--- config.mk ---
export PLATFORM = ihp-sg13g2
export DESIGN_NAME = xcore_id_exe_stage_flat
export DESIGN_NICKNAME = d
export VERILOG_FILES = /design/src/rtl/xcore_id_exe_stage_pkg.sv /design/src/rtl/xcore_id_exe_stage_if.sv /design/src/rtl/xcore_exe_fwd_mux.sv /design/src/rtl/xcore_id_exe_stage.sv /design/src/flat_wrapper.sv
export SDC_FILE = /design/constraint.sdc
export NUM_CORES = 1
export LEC_CHECK = 0
export BUFFER_PORTS_ARGS = -buffer_cell sg13g2_buf_4
export CORE_MARGIN = 20
export CORE_UTILIZATION = 50
export DETAILED_ROUTE_END_ITERATION = 8
export GPL_TIMING_DRIVEN = 0
export PLACE_DENSITY = 0.89
export SLEW_MARGIN = 10
export SYNTH_ARGS = -nofsm -noshare
export SYNTH_HDL_FRONTEND = slang
export SYNTH_SLANG_ARGS = --single-unit
--- constraint.sdc ---
create_clock -name clk -period 2.2 [get_ports clk]
set_input_delay 0.22 -clock clk [delete_from_list [all_inputs] [get_ports clk]]
set_output_delay 0.22 -clock clk [all_outputs]
set_load 0.02 [all_outputs]
--- src/rtl/xcore_id_exe_stage_pkg.sv ---
// Shared types for the ID/EXE stage: widths, ALU select encodings, the
// held-instruction payload and the register-match helper.
package xcore_id_exe_stage_pkg;

   localparam int unsigned XLEN   = 32;
   localparam int unsigned RA_W   = 5;
   localparam int unsigned CTRL_W = 3;

   typedef enum logic [CTRL_W-1:0] {
      ALU_ADD   = 3'b000,
      ALU_SHIFT = 3'b001,
      ALU_SLT   = 3'b010,
      ALU_PASSB = 3'b011,
      ALU_XOR   = 3'b100,
      ALU_AND   = 3'b101,
      ALU_OR    = 3'b110
   } alu_ctrl_e;

   // Decoded instruction as held in the ID/EXE register.
   typedef struct packed {
      alu_ctrl_e        aluctrl;
      logic             a_l;
      logic             l_r;
      logic             u_s;
      logic             sub_add;
      logic [XLEN-1:0]  pc;
      logic [XLEN-1:0]  imm;
      logic             use_pc;
      logic             use_imm;
      logic [RA_W-1:0]  rs1_addr;
      logic [RA_W-1:0]  rs2_addr;
      logic [XLEN-1:0]  rs1_data;
      logic [XLEN-1:0]  rs2_data;
      logic [RA_W-1:0]  rd_addr;
      logic             rd_we;
      logic             is_load;
   } id_exe_t;

   // True when a writer of rd (x0 never counts) produces source register rs.
   function automatic logic rs_hit(input logic [RA_W-1:0] rs,
                                   input logic [RA_W-1:0] rd,
                                   input logic            we);
      return we && (rd != '0) && (rs == rd);
   endfunction

endpackage

--- src/rtl/xcore_id_exe_stage_if.sv ---
// ID/EXE stage bundle: ID request side, MEM/WB bypass sources and the
// EXE/ALU-facing outputs.
// slave  : the stage (consumes ID/MEM/WB, drives id_ready and EXE outputs).
// master : the surrounding pipeline / environment.
interface xcore_id_exe_stage_if;
   import xcore_id_exe_stage_pkg::*;

   logic              flush;
   logic              id_valid;
   logic              id_ready;
   logic [CTRL_W-1:0] id_aluctrl;
   logic              id_a_l, id_l_r, id_u_s, id_sub_add;
   logic [XLEN-1:0]   id_pc, id_imm;
   logic              id_use_pc, id_use_imm;
   logic [RA_W-1:0]   id_rs1_addr, id_rs2_addr;
   logic [XLEN-1:0]   id_rs1_data, id_rs2_data;
   logic [RA_W-1:0]   id_rd_addr;
   logic              id_rd_we, id_is_load;
   logic              ex_ready;
   logic [RA_W-1:0]   mem_rd_addr;
   logic              mem_rd_we;
   logic [XLEN-1:0]   mem_fwd_data;
   logic [RA_W-1:0]   wb_rd_addr;
   logic              wb_rd_we;
   logic [XLEN-1:0]   wb_data;
   logic              ex_valid;
   logic [CTRL_W-1:0] aluctrl;
   logic              a_l, l_r, u_s, sub_add;
   logic [XLEN-1:0]   data_a, data_b, ex_store_data;
   logic [RA_W-1:0]   ex_rd_addr;
   logic              ex_rd_we, ex_is_load;
   logic              load_use_stall;

   modport slave (
      input  flush, id_valid, id_aluctrl, id_a_l, id_l_r, id_u_s, id_sub_add,
             id_pc, id_imm, id_use_pc, id_use_imm, id_rs1_addr, id_rs2_addr,
             id_rs1_data, id_rs2_data, id_rd_addr, id_rd_we, id_is_load,
             ex_ready, mem_rd_addr, mem_rd_we, mem_fwd_data,
             wb_rd_addr, wb_rd_we, wb_data,
      output id_ready, ex_valid, aluctrl, a_l, l_r, u_s, sub_add,
             data_a, data_b, ex_store_data, ex_rd_addr, ex_rd_we, ex_is_load,
             load_use_stall
   );

   modport master (
      output flush, id_valid, id_aluctrl, id_a_l, id_l_r, id_u_s, id_sub_add,
             id_pc, id_imm, id_use_pc, id_use_imm, id_rs1_addr, id_rs2_addr,
             id_rs1_data, id_rs2_data, id_rd_addr, id_rd_we, id_is_load,
             ex_ready, mem_rd_addr, mem_rd_we, mem_fwd_data,
             wb_rd_addr, wb_rd_we, wb_data,
      input  id_ready, ex_valid, aluctrl, a_l, l_r, u_s, sub_add,
             data_a, data_b, ex_store_data, ex_rd_addr, ex_rd_we, ex_is_load,
             load_use_stall
   );

endinterface

--- src/rtl/xcore_exe_fwd_mux.sv ---
// Operand bypass for one source register: x0 reads 0, then MEM, then WB,
// then the stored register-file value.
// Ports: rs_addr_i/rs_data_i (held operand), mem_*_i / wb_*_i (producers),
//        fwd_data_c_o (combinational forwarded operand).
module xcore_exe_fwd_mux
   import xcore_id_exe_stage_pkg::*;
(
   input  logic [RA_W-1:0] rs_addr_i,
   input  logic [XLEN-1:0] rs_data_i,
   input  logic [RA_W-1:0] mem_rd_addr_i,
   input  logic            mem_rd_we_i,
   input  logic [XLEN-1:0] mem_data_i,
   input  logic [RA_W-1:0] wb_rd_addr_i,
   input  logic            wb_rd_we_i,
   input  logic [XLEN-1:0] wb_data_i,
   output logic [XLEN-1:0] fwd_data_c_o
);

   always_comb begin
      fwd_data_c_o = rs_data_i;
      if (rs_addr_i == '0)
         fwd_data_c_o = '0;
      else if (rs_hit(rs_addr_i, mem_rd_addr_i, mem_rd_we_i))
         fwd_data_c_o = mem_data_i;
      else if (rs_hit(rs_addr_i, wb_rd_addr_i, wb_rd_we_i))
         fwd_data_c_o = wb_data_i;
   end

endmodule

--- src/rtl/xcore_id_exe_stage.sv ---
// ID/EXE pipeline register with operand forwarding feeding the EXE ALU.
// Holds one decoded instruction under a valid/ready handshake, inserts a
// load-use bubble and drives ALU controls/operands.
// Ports: clk, rst_n (async active-low), bus (xcore_id_exe_stage_if.slave).
// Build option: XCORE_FWD_EN enables MEM/WB bypass and held-operand refresh;
// without it ID stalls on any in-flight producer of its sources.
module xcore_id_exe_stage
   import xcore_id_exe_stage_pkg::*;
(
   input  logic                  clk,
   input  logic                  rst_n,
   xcore_id_exe_stage_if.slave   bus
);

   id_exe_t          st_q, st_d, id_pkt;
   logic             valid_q, valid_d;
   logic             hz, hz_lu, capture;
   logic             mem_fwd_we, wb_fwd_we;
   logic [XLEN-1:0]  rs1_fwd, rs2_fwd;

   // Pack the ID request into the held-instruction format.
   always_comb begin
      id_pkt          = '0;
      id_pkt.aluctrl  = alu_ctrl_e'(bus.id_aluctrl);
      id_pkt.a_l      = bus.id_a_l;
      id_pkt.l_r      = bus.id_l_r;
      id_pkt.u_s      = bus.id_u_s;
      id_pkt.sub_add  = bus.id_sub_add;
      id_pkt.pc       = bus.id_pc;
      id_pkt.imm      = bus.id_imm;
      id_pkt.use_pc   = bus.id_use_pc;
      id_pkt.use_imm  = bus.id_use_imm;
      id_pkt.rs1_addr = bus.id_rs1_addr;
      id_pkt.rs2_addr = bus.id_rs2_addr;
      id_pkt.rs1_data = bus.id_rs1_data;
      id_pkt.rs2_data = bus.id_rs2_data;
      id_pkt.rd_addr  = bus.id_rd_addr;
      id_pkt.rd_we    = bus.id_rd_we;
      id_pkt.is_load  = bus.id_is_load;
   end

   // A load in EXE cannot be bypassed to the instruction in ID.
   assign hz_lu = valid_q && st_q.is_load &&
                  (rs_hit(bus.id_rs1_addr, st_q.rd_addr, st_q.rd_we) ||
                   rs_hit(bus.id_rs2_addr, st_q.rd_addr, st_q.rd_we));

`ifdef XCORE_FWD_EN
   assign hz         = hz_lu;
   assign mem_fwd_we = bus.mem_rd_we;
   assign wb_fwd_we  = bus.wb_rd_we;
`else
   // Without bypass, wait until no stage still owes a source register.
   assign hz = hz_lu ||
      rs_hit(bus.id_rs1_addr, st_q.rd_addr, valid_q && st_q.rd_we) ||
      rs_hit(bus.id_rs2_addr, st_q.rd_addr, valid_q && st_q.rd_we) ||
      rs_hit(bus.id_rs1_addr, bus.mem_rd_addr, bus.mem_rd_we) ||
      rs_hit(bus.id_rs2_addr, bus.mem_rd_addr, bus.mem_rd_we) ||
      rs_hit(bus.id_rs1_addr, bus.wb_rd_addr, bus.wb_rd_we) ||
      rs_hit(bus.id_rs2_addr, bus.wb_rd_addr, bus.wb_rd_we);
   assign mem_fwd_we = 1'b0;
   assign wb_fwd_we  = 1'b0;
`endif

   assign bus.id_ready       = (!valid_q || bus.ex_ready) && !hz;
   assign bus.load_use_stall = bus.id_valid && hz;
   assign capture            = bus.id_valid && bus.id_ready;

   // Next state: flush > capture > drain (bubble) > hold.
   always_comb begin
      st_d    = st_q;
      valid_d = valid_q;
`ifdef XCORE_FWD_EN
      // Keep a WB result seen during a hold, since WB moves on next cycle.
      if (rs_hit(st_q.rs1_addr, bus.wb_rd_addr, bus.wb_rd_we))
         st_d.rs1_data = bus.wb_data;
      if (rs_hit(st_q.rs2_addr, bus.wb_rd_addr, bus.wb_rd_we))
         st_d.rs2_data = bus.wb_data;
`endif
      if (bus.flush) begin
         valid_d = 1'b0;
      end else if (capture) begin
         st_d    = id_pkt;
         valid_d = 1'b1;
      end else if (bus.ex_ready) begin
         valid_d = 1'b0;
      end
   end

   always_ff @(posedge clk or negedge rst_n) begin
      if (!rst_n) begin
         st_q    <= '0;
         valid_q <= 1'b0;
      end else begin
         st_q    <= st_d;
         valid_q <= valid_d;
      end
   end

   xcore_exe_fwd_mux u_fwd_rs1 (
      .rs_addr_i     (st_q.rs1_addr),
      .rs_data_i     (st_q.rs1_data),
      .mem_rd_addr_i (bus.mem_rd_addr),
      .mem_rd_we_i   (mem_fwd_we),
      .mem_data_i    (bus.mem_fwd_data),
      .wb_rd_addr_i  (bus.wb_rd_addr),
      .wb_rd_we_i    (wb_fwd_we),
      .wb_data_i     (bus.wb_data),
      .fwd_data_c_o  (rs1_fwd)
   );

   xcore_exe_fwd_mux u_fwd_rs2 (
      .rs_addr_i     (st_q.rs2_addr),
      .rs_data_i     (st_q.rs2_data),
      .mem_rd_addr_i (bus.mem_rd_addr),
      .mem_rd_we_i   (mem_fwd_we),
      .mem_data_i    (bus.mem_fwd_data),
      .wb_rd_addr_i  (bus.wb_rd_addr),
      .wb_rd_we_i    (wb_fwd_we),
      .wb_data_i     (bus.wb_data),
      .fwd_data_c_o  (rs2_fwd)
   );

   assign bus.ex_valid      = valid_q;
   assign bus.aluctrl       = st_q.aluctrl;
   assign bus.a_l           = st_q.a_l;
   assign bus.l_r           = st_q.l_r;
   assign bus.u_s           = st_q.u_s;
   assign bus.sub_add       = st_q.sub_add;
   assign bus.data_a        = st_q.use_pc  ? st_q.pc  : rs1_fwd;
   assign bus.data_b        = st_q.use_imm ? st_q.imm : rs2_fwd;
   assign bus.ex_store_data = rs2_fwd;
   assign bus.ex_rd_addr    = st_q.rd_addr;
   assign bus.ex_rd_we      = valid_q && st_q.rd_we;
   assign bus.ex_is_load    = valid_q && st_q.is_load;

endmodule

--- src/flat_wrapper.sv ---
// flat-port wrapper written by rule: the top's interface ports become plain ports
module xcore_id_exe_stage_flat import xcore_id_exe_stage_pkg::*;
  (clk, rst_n, bus_flush, bus_id_valid, bus_id_aluctrl, bus_id_a_l, bus_id_l_r, bus_id_u_s, bus_id_sub_add, bus_id_pc, bus_id_imm, bus_id_use_pc, bus_id_use_imm, bus_id_rs1_addr, bus_id_rs2_addr, bus_id_rs1_data, bus_id_rs2_data, bus_id_rd_addr, bus_id_rd_we, bus_id_is_load, bus_ex_ready, bus_mem_rd_addr, bus_mem_rd_we, bus_mem_fwd_data, bus_wb_rd_addr, bus_wb_rd_we, bus_wb_data, bus_id_ready, bus_ex_valid, bus_aluctrl, bus_a_l, bus_l_r, bus_u_s, bus_sub_add, bus_data_a, bus_data_b, bus_ex_store_data, bus_ex_rd_addr, bus_ex_rd_we, bus_ex_is_load, bus_load_use_stall);
  xcore_id_exe_stage_if bus_i ();
  input  logic clk;
  input  logic rst_n;
  input wire logic [$bits(bus_i.flush)-1:0] bus_flush;
  input wire logic [$bits(bus_i.id_valid)-1:0] bus_id_valid;
  input wire logic [$bits(bus_i.id_aluctrl)-1:0] bus_id_aluctrl;
  input wire logic [$bits(bus_i.id_a_l)-1:0] bus_id_a_l;
  input wire logic [$bits(bus_i.id_l_r)-1:0] bus_id_l_r;
  input wire logic [$bits(bus_i.id_u_s)-1:0] bus_id_u_s;
  input wire logic [$bits(bus_i.id_sub_add)-1:0] bus_id_sub_add;
  input wire logic [$bits(bus_i.id_pc)-1:0] bus_id_pc;
  input wire logic [$bits(bus_i.id_imm)-1:0] bus_id_imm;
  input wire logic [$bits(bus_i.id_use_pc)-1:0] bus_id_use_pc;
  input wire logic [$bits(bus_i.id_use_imm)-1:0] bus_id_use_imm;
  input wire logic [$bits(bus_i.id_rs1_addr)-1:0] bus_id_rs1_addr;
  input wire logic [$bits(bus_i.id_rs2_addr)-1:0] bus_id_rs2_addr;
  input wire logic [$bits(bus_i.id_rs1_data)-1:0] bus_id_rs1_data;
  input wire logic [$bits(bus_i.id_rs2_data)-1:0] bus_id_rs2_data;
  input wire logic [$bits(bus_i.id_rd_addr)-1:0] bus_id_rd_addr;
  input wire logic [$bits(bus_i.id_rd_we)-1:0] bus_id_rd_we;
  input wire logic [$bits(bus_i.id_is_load)-1:0] bus_id_is_load;
  input wire logic [$bits(bus_i.ex_ready)-1:0] bus_ex_ready;
  input wire logic [$bits(bus_i.mem_rd_addr)-1:0] bus_mem_rd_addr;
  input wire logic [$bits(bus_i.mem_rd_we)-1:0] bus_mem_rd_we;
  input wire logic [$bits(bus_i.mem_fwd_data)-1:0] bus_mem_fwd_data;
  input wire logic [$bits(bus_i.wb_rd_addr)-1:0] bus_wb_rd_addr;
  input wire logic [$bits(bus_i.wb_rd_we)-1:0] bus_wb_rd_we;
  input wire logic [$bits(bus_i.wb_data)-1:0] bus_wb_data;
  output wire logic [$bits(bus_i.id_ready)-1:0] bus_id_ready;
  output wire logic [$bits(bus_i.ex_valid)-1:0] bus_ex_valid;
  output wire logic [$bits(bus_i.aluctrl)-1:0] bus_aluctrl;
  output wire logic [$bits(bus_i.a_l)-1:0] bus_a_l;
  output wire logic [$bits(bus_i.l_r)-1:0] bus_l_r;
  output wire logic [$bits(bus_i.u_s)-1:0] bus_u_s;
  output wire logic [$bits(bus_i.sub_add)-1:0] bus_sub_add;
  output wire logic [$bits(bus_i.data_a)-1:0] bus_data_a;
  output wire logic [$bits(bus_i.data_b)-1:0] bus_data_b;
  output wire logic [$bits(bus_i.ex_store_data)-1:0] bus_ex_store_data;
  output wire logic [$bits(bus_i.ex_rd_addr)-1:0] bus_ex_rd_addr;
  output wire logic [$bits(bus_i.ex_rd_we)-1:0] bus_ex_rd_we;
  output wire logic [$bits(bus_i.ex_is_load)-1:0] bus_ex_is_load;
  output wire logic [$bits(bus_i.load_use_stall)-1:0] bus_load_use_stall;
  assign bus_i.flush = bus_flush;
  assign bus_i.id_valid = bus_id_valid;
  assign bus_i.id_aluctrl = bus_id_aluctrl;
  assign bus_i.id_a_l = bus_id_a_l;
  assign bus_i.id_l_r = bus_id_l_r;
  assign bus_i.id_u_s = bus_id_u_s;
  assign bus_i.id_sub_add = bus_id_sub_add;
  assign bus_i.id_pc = bus_id_pc;
  assign bus_i.id_imm = bus_id_imm;
  assign bus_i.id_use_pc = bus_id_use_pc;
  assign bus_i.id_use_imm = bus_id_use_imm;
  assign bus_i.id_rs1_addr = bus_id_rs1_addr;
  assign bus_i.id_rs2_addr = bus_id_rs2_addr;
  assign bus_i.id_rs1_data = bus_id_rs1_data;
  assign bus_i.id_rs2_data = bus_id_rs2_data;
  assign bus_i.id_rd_addr = bus_id_rd_addr;
  assign bus_i.id_rd_we = bus_id_rd_we;
  assign bus_i.id_is_load = bus_id_is_load;
  assign bus_i.ex_ready = bus_ex_ready;
  assign bus_i.mem_rd_addr = bus_mem_rd_addr;
  assign bus_i.mem_rd_we = bus_mem_rd_we;
  assign bus_i.mem_fwd_data = bus_mem_fwd_data;
  assign bus_i.wb_rd_addr = bus_wb_rd_addr;
  assign bus_i.wb_rd_we = bus_wb_rd_we;
  assign bus_i.wb_data = bus_wb_data;
  assign bus_id_ready = bus_i.id_ready;
  assign bus_ex_valid = bus_i.ex_valid;
  assign bus_aluctrl = bus_i.aluctrl;
  assign bus_a_l = bus_i.a_l;
  assign bus_l_r = bus_i.l_r;
  assign bus_u_s = bus_i.u_s;
  assign bus_sub_add = bus_i.sub_add;
  assign bus_data_a = bus_i.data_a;
  assign bus_data_b = bus_i.data_b;
  assign bus_ex_store_data = bus_i.ex_store_data;
  assign bus_ex_rd_addr = bus_i.ex_rd_addr;
  assign bus_ex_rd_we = bus_i.ex_rd_we;
  assign bus_ex_is_load = bus_i.ex_is_load;
  assign bus_load_use_stall = bus_i.load_use_stall;
  xcore_id_exe_stage u_core (.clk(clk), .rst_n(rst_n), .bus(bus_i));
endmodule
==> results of run 1 <==
==> worst paths after layout <==
kind / from / end / slack (ns) / cells past startpoint
max in group asynchronous: rst_n / u_core.st_q[116] / 1.20 / 5
min in group asynchronous: rst_n / u_core.st_q[23] / 0.41 / 3
min reg2reg: u_core.st_q[38] / u_core.st_q[38] / 0.31 / 1
max: u_core.bus.ex_rd_addr[2] / u_core.st_q[103] / 0.19 / 11
max reg2reg: u_core.bus.ex_rd_addr[2] / u_core.st_q[103] / 0.19 / 11
min: bus_id_rs1_data[18] / u_core.st_q[57] / 0.04 / 2
==> critical path: stages, from the launching register on <==
cell,delay [ns]
dfrbpq_1,0.23
or4_1,0.22
o21ai_1,0.11
a21oi_2,0.06
nor4_2,0.17
buf_8,0.13
buf_4,0.17
buf_16,0.11
buf_4,0.16
buf_16,0.10
buf_1,0.21
mux2_1,0.22
==> power breakdown <==
group	internal, mW	total (mW)	switching, mW
Sequential	4.53	4.75	0.226
Clock	2.16	3.12	0.958
Combinational	1.35	2.43	1.08
==> layer usage <==
| layer | track usage [%] | share of wire (%) | wire [um] | up-vias |
|---|---|---|---|---|
| Metal2 | 29.59 | 57 | 19780 | 2764 |
| Metal1 | - | - | - | 2818 |
| Metal3 | 16.14 | 41 | 14040 | 111 |
| Metal4 | 0.1911 | 2.1 | 713 | 0 |
| Metal5 | 0 | 0 | 0 | - |
==> what timing repair did <==
item                       CTS  global route
setup endpoints to repair   44            16
resized for setup            5             1
gates cloned                 0             0
==> cell families (layout without fill, tap and decap cells) <==
group                  after synthesis  in the layout  share of synthesized area (%)
AO/OA/AOI/OAI                       40             40                          3.300
flip-flops                         155            155                          56.98
XOR/XNOR                            30             30                          3.268
multiplexers                       186            186                          25.39
buffers and inverters               73            467                          6.754
AND/OR/NAND/NOR                     60             60                          4.303
==> cell type report <==
type	count	area (um^2)	share of cell area, %
inverter	33	179.6	0.9260
timing repair buffer	340	4540	23.40
clock buffer	49	1504	7.754
buffer	40	720.3	3.713
clock inverter	5	27.22	0.1403
sequential	155	7593	39.14
multi-input combinational	316	4834	24.92
==> stage by stage <==
stage / hold slack [ns] / power (mW)
3_5_place_dp: 0.3089 / 7.196
4_1_cts: 0.02146 / 10.34
5_1_grt: 0.008925 / 10.64
2_1_floorplan: 0.2967 / 5.950
6_report: 0.04169 / 10.30
3_3_place_gp: 0.3069 / 7.067
==> sequential cells by signal, summed over array words and instances, names as in the netlist <==
signal                 cells
u_core.st_q              142
u_core.bus.sub_add         1
u_core.bus.ex_rd_addr      5
u_core.bus.u_s             1
u_core.bus.l_r             1
u_core.bus.aluctrl         3
u_core.bus.a_l             1
u_core.bus.ex_valid        1
==> placed cells by master (no fill, tap or decap) <==
| cell type | n |
|---|---|
| mux2_1 | 181 |
| nand3_1 | 6 |
| a21oi_2 | 3 |
| a21oi_1 | 1 |
| a21o_1 | 1 |
| xor2_1 | 18 |
| buf_1 | 76 |
| buf_2 | 2 |
| nor2_1 | 1 |
| buf_8 | 43 |
| nor2b_1 | 2 |
| nor4_1 | 2 |
| buf_16 | 23 |
| and2_1 | 35 |
| nor4_2 | 1 |
| nand2b_1 | 2 |
| nand2_1 | 1 |
| a22oi_1 | 32 |
| buf_4 | 285 |
| inv_1 | 38 |
| mux2_2 | 5 |
| dfrbpq_1 | 155 |
| o21ai_1 | 3 |
| nor3_1 | 7 |
| or4_1 | 3 |
| xnor2_1 | 12 |
==> impl_metrics.yaml, run 1 <==
status:
  status: "complete, but fails checks"
  violations: "max-fanout violations"
yosys:
  synth_top_area_cell: "dfrbpq_1"
  synth_top_cells_by_area: "dfrbpq_1 57%, mux2_1 25%, a22oi_1 2.6%"
  synth.distinct_cells: 24
  synth_common_cells: "181 x mux2_1, 155 x dfrbpq_1, 35 x and2_1, 33 x inv_1, 32 x a22oi_1"
  synth_area_per_cell_um2: 24.50
  synth_seq_cells: 155
  synth_most_common_cell: "mux2_1"
  ys_seq_area_share_pct: 56.98
  synth_top_area_share_pct: 56.98
  synth_fp_nets: 779
  syn_inst: 544
  yosysWarnings: 1
  synthesis.area_um2: 13330
  ys.flop_type: "dfrbpq_1"
routing:
  via_per_inst: 6.069
  wirelength_mm: 34.53
  drt_pre_antenna_iters: 5
  via_count: 5693
  drc_errors: 0
  routedWlPerCell_um: 36.81
  drt_iter0_markers: 342
  final_antenna_net_count: 0
min_path:
  hp-class: "in -> reg"
sta:
  fmax_mhz: 496.4
  final.period_utilization_pct: 91.57
  fin_crit_ns: 2.014
  hold_viol: 0
  setup_tns_ns: 0
  slew_headroom_pct: 87.41
  setup_viol: 0
  final.setup_skew_ns: 0.007993
  fin_ws_ns: 0.1856
  maxSlewViolCount: 0
  rsz0062_at_grt: "false"
  tightest_slew_ns: 0.3157
  drv_fanout: 1
critical_path:
  cp_max_fo: 8
  critical_path_class: "reg -> reg"
  worstPathRequired_ns: 2.45
  cp-start-kind: "flop"
  endpoint_kind: "flop"
  arrival_ns: 2.26
job:
  cap_violations: 0
clock_tree:
  cts_tree: "done"
  clock_path_buffers: 3
  cts_hold_buf: 0
  cts_num_sinks: 155
  numCtsBuffers: 49
  insertion_delay_ns: 0.37
  cts_root_buf: "buf_8"
  cts_max_level: 5
  cts.clk_slew.worst_paths_ns: 0.03
  post-cts-setup-buffer-count: 0
global_routing:
  grt_max_degree: 17
  grt_usage_pct: 11.09
  gr-total-overflow: 0
  grt_pass1_wl_mm: 51.27
  antenna_found_initial: 0
  grt_pass1_vias: 6326
placed_design:
  placed_cell_area_um2: 17850
  dp_hpwl_mm: 27.92
  gp_congestion: 0.5922
  port_buffers: 283
  post-place-ws_ns: -0.4880
  place_inst: 884
power:
  p_per_area_nw_per_um2: 531.0
  leakagePower_nw: 623.3
  peakVddDrop_uv: 3991
layout:
  drive_gt1_share_pct: 38.59
  diodes: 0
  post-route-util_pct: 75.09
  area_growth_pct: 45.56
  fillers: 954
  fin_area_um2: 19400
  finalNonFillerCells: 938
  layout.nets: 1170
die:
  core_area_um2: 25830
  row_count: 42
  die_width_um: 203.3
  pin_count: 348
  fp.dieH_um: 203.3
  die-area_um2: 41310
  initial_core_util_pct: 51.59
  tap_cells: 0
(Power assumes the default switching activity.)
==> inputs of run 2 (changes only) <==
--- a/config.mk
+++ b/config.mk
@@ -7,10 +7,10 @@
 export LEC_CHECK = 0
 export BUFFER_PORTS_ARGS = -buffer_cell sg13g2_buf_4
 export CORE_MARGIN = 20
-export CORE_UTILIZATION = 50
+export CORE_UTILIZATION = 44
 export DETAILED_ROUTE_END_ITERATION = 8
 export GPL_TIMING_DRIVEN = 0
-export PLACE_DENSITY = 0.89
+export PLACE_DENSITY = 0.84
 export SLEW_MARGIN = 10
 export SYNTH_ARGS = -nofsm -noshare
 export SYNTH_HDL_FRONTEND = slang
==> constraint.sdc (replaced) <==
create_clock -name clk -period 1.7 [get_ports clk]
set_input_delay 0.17 -clock clk [delete_from_list [all_inputs] [get_ports clk]]
set_output_delay 0.17 -clock clk [all_outputs]
set_load 0.02 [all_outputs]
==> run 2 against run 1 <==
The run still ends with max-fanout violations unresolved. Combinational power up 44%. Clock power up 32%. Critical path depth up 1. First-iteration DRC count up 8.2%. Clock-buffer cell count unchanged. Final cell count up 16%. Critical endpoint is now u_core.bus.ex_rd_addr[2]. Largest cell class is now non-clock buffers. Highest routed layer unchanged.
==> impl_metrics.yaml, run 2 (same netlist as run 1, synthesis figures left out) <==
routing:
  wirelength_mm: 41.50
  drt_iter0_markers: 370
  via_per_inst: 5.978
  wl_metal3_mm: 16.61
  via_count: 6516
  dr_wl_metal4_mm: 2.061
  drt_pre_antenna_iters: 5
  final_antenna_net_count: 0
  drc_errors: 0
  wl_metal2_mm: 22.83
  routedWlPerCell_um: 38.08
die:
  initial_core_util_pct: 45.09
  row_count: 45
  die_width_um: 214.0
  fp.dieH_um: 214.0
  tap_cells: 0
  die-area_um2: 45810
  core_area_um2: 29560
  pin_count: 348
min_path:
  hold_path_startpoint: "bus_id_rs2_addr[0]"
  hp-class: "in -> reg"
  worstHoldEndpoint: "u_core.st_q[71]"
  min_path_cells: 2
global_routing:
  grt_pass1_vias: 7013
  grt_max_degree: 17
  antenna_found_initial: 0
  grt_pass1_wl_mm: 58.55
  gr-total-overflow: 0
  grt_usage_pct: 11.69
clock_tree:
  cts.clk_slew.worst_paths_ns: 0.03
  clock_path_buffers: 3
  numCtsBuffers: 49
  insertion_delay_ns: 0.37
  cts_root_buf: "buf_8"
  cts_tree: "done"
  cts_max_level: 5
  cts_num_sinks: 155
sta:
  tightest_slew_ns: 0.2714
  fin_crit_ns: 1.640
  final.setup_skew_ns: 0.01266
  rsz0062_at_grt: "true"
  hold_viol: 0
  maxSlewViolCount: 0
  slew_headroom_pct: 89.18
  fmax_mhz: 609.8
  whs_ns: 0.02649
  final.period_utilization_pct: 96.46
  setup_viol: 0
  drv_fanout: 1
power:
  leakagePower_nw: 766.4
  peakVddDrop_uv: 7668
  p_per_area_nw_per_um2: 625.1
status:
  violations: "max-fanout violations"
  status: "complete, but fails checks"
placed_design:
  dp_hpwl_mm: 27.36
  port_buffers: 283
  gp_congestion: 0.5921
  place_inst: 882
layout:
  final_common_cell: "buf_4"
  largest_reg_flops: 142
  layout.nets: 1322
  top_register: "u_core.st_q"
  layout_common_cells: "288 x buf_4, 181 x mux2_1, 151 x dfrbpq_1, 147 x dlygate4sd3_1, 54 x buf_1"
  regArea_um2: 7601
  area_growth_pct: 65.46
  post-route-util_pct: 74.60
  fillers: 1008
  finalNonFillerCells: 1090
  multi_input_area_um2: 4868
  drive_gt1_share_pct: 36.42
  diodes: 0
critical_path:
  crit_path_frequent_cell: "buf_8"
  reg2reg_to: "u_core.bus.ex_rd_addr[2]"
  cp_max_fo: 8
  reg2reg_from: "u_core.bus.ex_rd_addr[2]"
  critical_path_class: "in -> reg"
  arrival_ns: 1.89
  reg2reg_depth: 9
  crit_family: "buffers and inverters"
  slowest_stage: "dlygate4sd3_1"
  worstPathRequired_ns: 1.95
  critPathBufInv: 6
  endpoint_kind: "flop"
  slowest_delay_ns: 0.36
  cp_cell_sequence: "dlygate4sd3_1 -> buf_4 -> xor2_1 -> nor3_1 -> nand3_1 -> a21oi_2 -> nor4_2 -> buf_8 -> buf_8 -> buf_8 -> buf_1 -> mux2_2"
  ff2ff_setup_slack_ns: 0.06
  cp-start-kind: "input pin"
  crit_start: "bus_id_rs1_addr[2]"
job:
  cap_violations: 0
==> run 2: cell types whose count changed in the layout (fill, tap and decap cells not counted), moves of 3 or more <==
cell           delta
buf_8             +5
dfrbpq_2          +4
buf_2            +18
buf_4             +3
buf_1            -22
dlygate4sd3_1   +147
dfrbpq_1          -4
==> run 2: routing by layer <==
layer	GRT usage [%]	share of wire, %	vias to the layer above
Metal5	0	0	-
Metal2	30.99	55	3182
Metal1	-	-	3116
Metal3	16.64	40	218
Metal4	0.8769	5.0	0
==> run 2: worst max-delay path by stage <==
stage	cells after the start	endpoint
finish	12	u_core.bus.ex_rd_addr[2]
CTS	8	bus_data_b[20]
floorplan	8	u_core.st_q[145]
global placement	9	u_core.st_q[45]
global route	9	u_core.bus.ex_rd_addr[2]
detailed placement	12	u_core.st_q[43]
==> run 2: through the flow <==
stage          power (mW)  setup WS, ns  instance area (um^2)  TNS (ns)
5_1_grt             14.23      -0.01432                 22050  -0.08286
3_5_place_dp        9.285        -1.005                 17830    -69.18
3_3_place_gp        9.162        0.2155                 17430         0
6_report            13.78       0.06013                 22050         0
4_1_cts             13.58      0.001460                 21710         0
2_1_floorplan       7.700        0.3915                 13330         0
==> run 2: what timing repair did <==
item,in CTS,in global routing
hold buffers,137,10
endpoints found under the setup margin,182,124
endpoints found under the hold margin,137,10
pin swaps,1,2
setup buffers,1,7
gates resized for setup,26,31
==> run 2: cell type report <==
class                      count  share of cell area, %
multi-input combinational    316                  22.08
timing repair buffer         493                  32.40
buffer                        39                  3.300
clock buffer                  49                  6.821
sequential                   155                  34.47
inverter                      33                 0.8146
clock inverter                 5                 0.1234
==> run 2: power by group <==
part	switching, mW	internal [mW]
clock	1.31	2.80
sequential	0.317	5.86
combinational	1.52	1.98
==> inputs of run 3 (changes only) <==
--- a/config.mk
+++ b/config.mk
@@ -5,9 +5,10 @@
 export SDC_FILE = /design/constraint.sdc
 export NUM_CORES = 1
 export LEC_CHECK = 0
+export ABC_AREA = 1
 export BUFFER_PORTS_ARGS = -buffer_cell sg13g2_buf_4
 export CORE_MARGIN = 20
-export CORE_UTILIZATION = 44
+export CORE_UTILIZATION = 46
 export DETAILED_ROUTE_END_ITERATION = 8
 export GPL_TIMING_DRIVEN = 0
 export PLACE_DENSITY = 0.84
==> run 3 against run 2 <==
The flow finishes with violations (max-fanout violations, negative setup slack). Via count is 41% higher. Clock skew decreased by 0.0063 ns. Critical endpoint is now bus_id_ready. Cell area increased by 11%.
==> impl_metrics.yaml, run 3 <==
yosys:
  synth_area_per_cell_um2: 16.12
  synthesis.area_um2: 15200
  syn_inst: 943
  synth_common_cells: "327 x nand2_1, 189 x nand3_1, 155 x dfrbpq_1, 41 x inv_1, 34 x o21ai_1"
  synth_seq_cells: 155
  synth_top_area_share_pct: 49.95
  synth.distinct_cells: 24
  yosysWarnings: 1
  synth_most_common_cell: "nand2_1"
  ys_seq_area_share_pct: 49.95
  synth_top_area_cell: "dfrbpq_1"
  ys.flop_type: "dfrbpq_1"
  synth_top_cells_by_area: "dfrbpq_1 50%, nand2_1 16%, nand3_1 11%"
  synth_fp_nets: 1178
clock_tree:
  clock_path_buffers: 3
  cts_num_sinks: 155
  cts.clk_slew.worst_paths_ns: 0.03
  cts_root_buf: "buf_8"
  cts_max_level: 5
  numCtsBuffers: 49
  insertion_delay_ns: 0.37
  cts_tree: "done"
global_routing:
  gr-total-overflow: 0
  grt_usage_pct: 13.29
  antenna_found_initial: 0
  grt_pass1_vias: 9301
  grt_pass1_wl_mm: 72.97
  grt_max_degree: 17
placed_design:
  post-place-ws_ns: -0.5410
  dp_hpwl_mm: 34.44
  gp_congestion: 0.5896
  port_buffers: 283
  place_inst: 1322
sta:
  rsz0062_at_grt: "true"
  maxSlewViolCount: 0
  tightest_slew_ns: 0.2726
  hold_viol: 0
  final.period_utilization_pct: 101.8
  setup_viol: 1
  fin_ws_ns: -0.03093
  fmax_mhz: 577.7
  drv_fanout: 1
  final.setup_skew_ns: 0.006332
  fin_crit_ns: 1.731
  slew_headroom_pct: 89.13
power:
  p_per_area_nw_per_um2: 564.9
  leakagePower_nw: 778.1
  peakVddDrop_uv: 11400
layout:
  diodes: 0
  layout.nets: 1783
  area_growth_pct: 61.33
  finalNonFillerCells: 1551
  drive_gt1_share_pct: 28.76
  final_common_cell: "nand2_1"
  layout_common_cells: "323 x nand2_1, 297 x buf_4, 189 x nand3_1, 154 x dlygate4sd3_1, 150 x dfrbpq_1"
  largest_reg_flops: 142
  top_register: "u_core.st_q"
die:
  row_count: 47
  initial_core_util_pct: 47.16
  core_area_um2: 32230
  tap_cells: 0
  die-area_um2: 49190
  fp.dieH_um: 221.8
  pin_count: 348
  die_width_um: 221.8
critical_path:
  slowest_stage: "dfrbpq_2"
  arrival_ns: 1.56
  critical_path_class: "reg -> out"
  cp_cell_sequence: "buf_1 -> nor3_2 -> a21oi_2 -> nand2_2 -> nand2_2 -> nor3_2 -> buf_16 -> buf_16 -> buf_16 -> buf_16 -> buf_16"
  slowest_delay_ns: 0.21
  crit_path_frequent_cell: "buf_16"
  worstPathRequired_ns: 1.53
  endpoint_kind: "primary output"
  cp-start-kind: "flop"
  cp_max_fo: 5
  ff2ff_setup_slack_ns: 0.05
status:
  violations: "max-fanout violations, negative setup slack"
  status: "complete, but fails checks"
routing:
  wl_metal3_mm: 20.77
  drt_iter0_markers: 675
  via_count: 9184
  final_antenna_net_count: 0
  routedWlPerCell_um: 32.25
  wl_metal2_mm: 26.42
  drt_pre_antenna_iters: 5
  drc_errors: 0
  via_per_inst: 5.921
  dr_wl_metal4_mm: 2.812
  wirelength_mm: 50.02
min_path:
  hp-class: "in -> reg"
job:
  cap_violations: 0
[run 3: layout make-up]
class,instances,area (um^2)
inverter,41,223.2
fill,1195,7708
timing repair buffer,554,7733
buffer,75,1437
clock inverter,5,27.22
clock buffer,49,1504
multi-input combinational,672,6000
sequential,155,7602
[run 3: power breakdown]
group          internal, mW  total (mW)  switching (mW)
clock                  2.80        4.11            1.31
sequential             5.80        6.06           0.267
combinational          1.89        3.68            1.80
[run 3: logic make-up after synthesis]
logic type                after synthesis  share of synthesized area [%]
muxes                                  32                          3.819
AOI/OAI and AO/OA                      36                          2.148
DFF                                   155                          49.95
xor gates and xnor gates               29                          2.769
buffers and inverters                 116                          10.87
and+or+nand+nor                       575                          30.45
[run 3: critical path, delay by kind of cell, from the launching register on]
kind	cells	cell delay, ns
AOI/OAI and AO/OA	1	0.10
buffers and inverters	6	0.46
DFF	1	0.21
and+or+nand+nor	4	0.41
[run 3: layer usage]
metal / global-route usage, % / share of wire (%) / vias to the layer above
Metal3: 19.33 / 42 / 422
Metal2: 35.06 / 53 / 4366
Metal4: 0.5868 / 5.6 / 2
Metal1: - / - / 4394
Metal5: 0 / 0.0060 / -
[run 3: repair_timing]
item	4_1_cts	5_1_grt
pin swaps	4	11
setup buffers	7	14
endpoints found under the hold margin	154	0
hold buffers	154	0
resized for setup	27	47
endpoints found under the setup margin	156	173
[run 3: final timing paths]
path / from / to / depth (start not counted)
max: u_core.bus.ex_rd_addr[4] / bus_id_ready / 11
min: bus_id_rs2_addr[1] / u_core.st_q[72] / 3
max reg2reg: u_core.bus.ex_rd_addr[4] / u_core.st_q[79] / 13
min reg2reg: u_core.st_q[138] / u_core.st_q[138] / 2
max in group asynchronous: rst_n / u_core.st_q[31] / 5
min in group asynchronous: rst_n / u_core.st_q[65] / 2
[run 3: stage by stage]
step	utilization (%)	TNS (ns)	hold slack (ns)	power, mW	cell area [um^2]
floorplan	-	0	0.2513	7.641	15200
global placement	59.91	0	0.2720	9.063	19310
detailed placement	62.07	-42.28	0.2769	9.256	20010
CTS	75.13	-0.1539	0.001264	13.60	24220
global route	76.09	-0.4480	0.01691	14.30	24530
finish	76.09	-0.03093	0.02320	13.86	24530
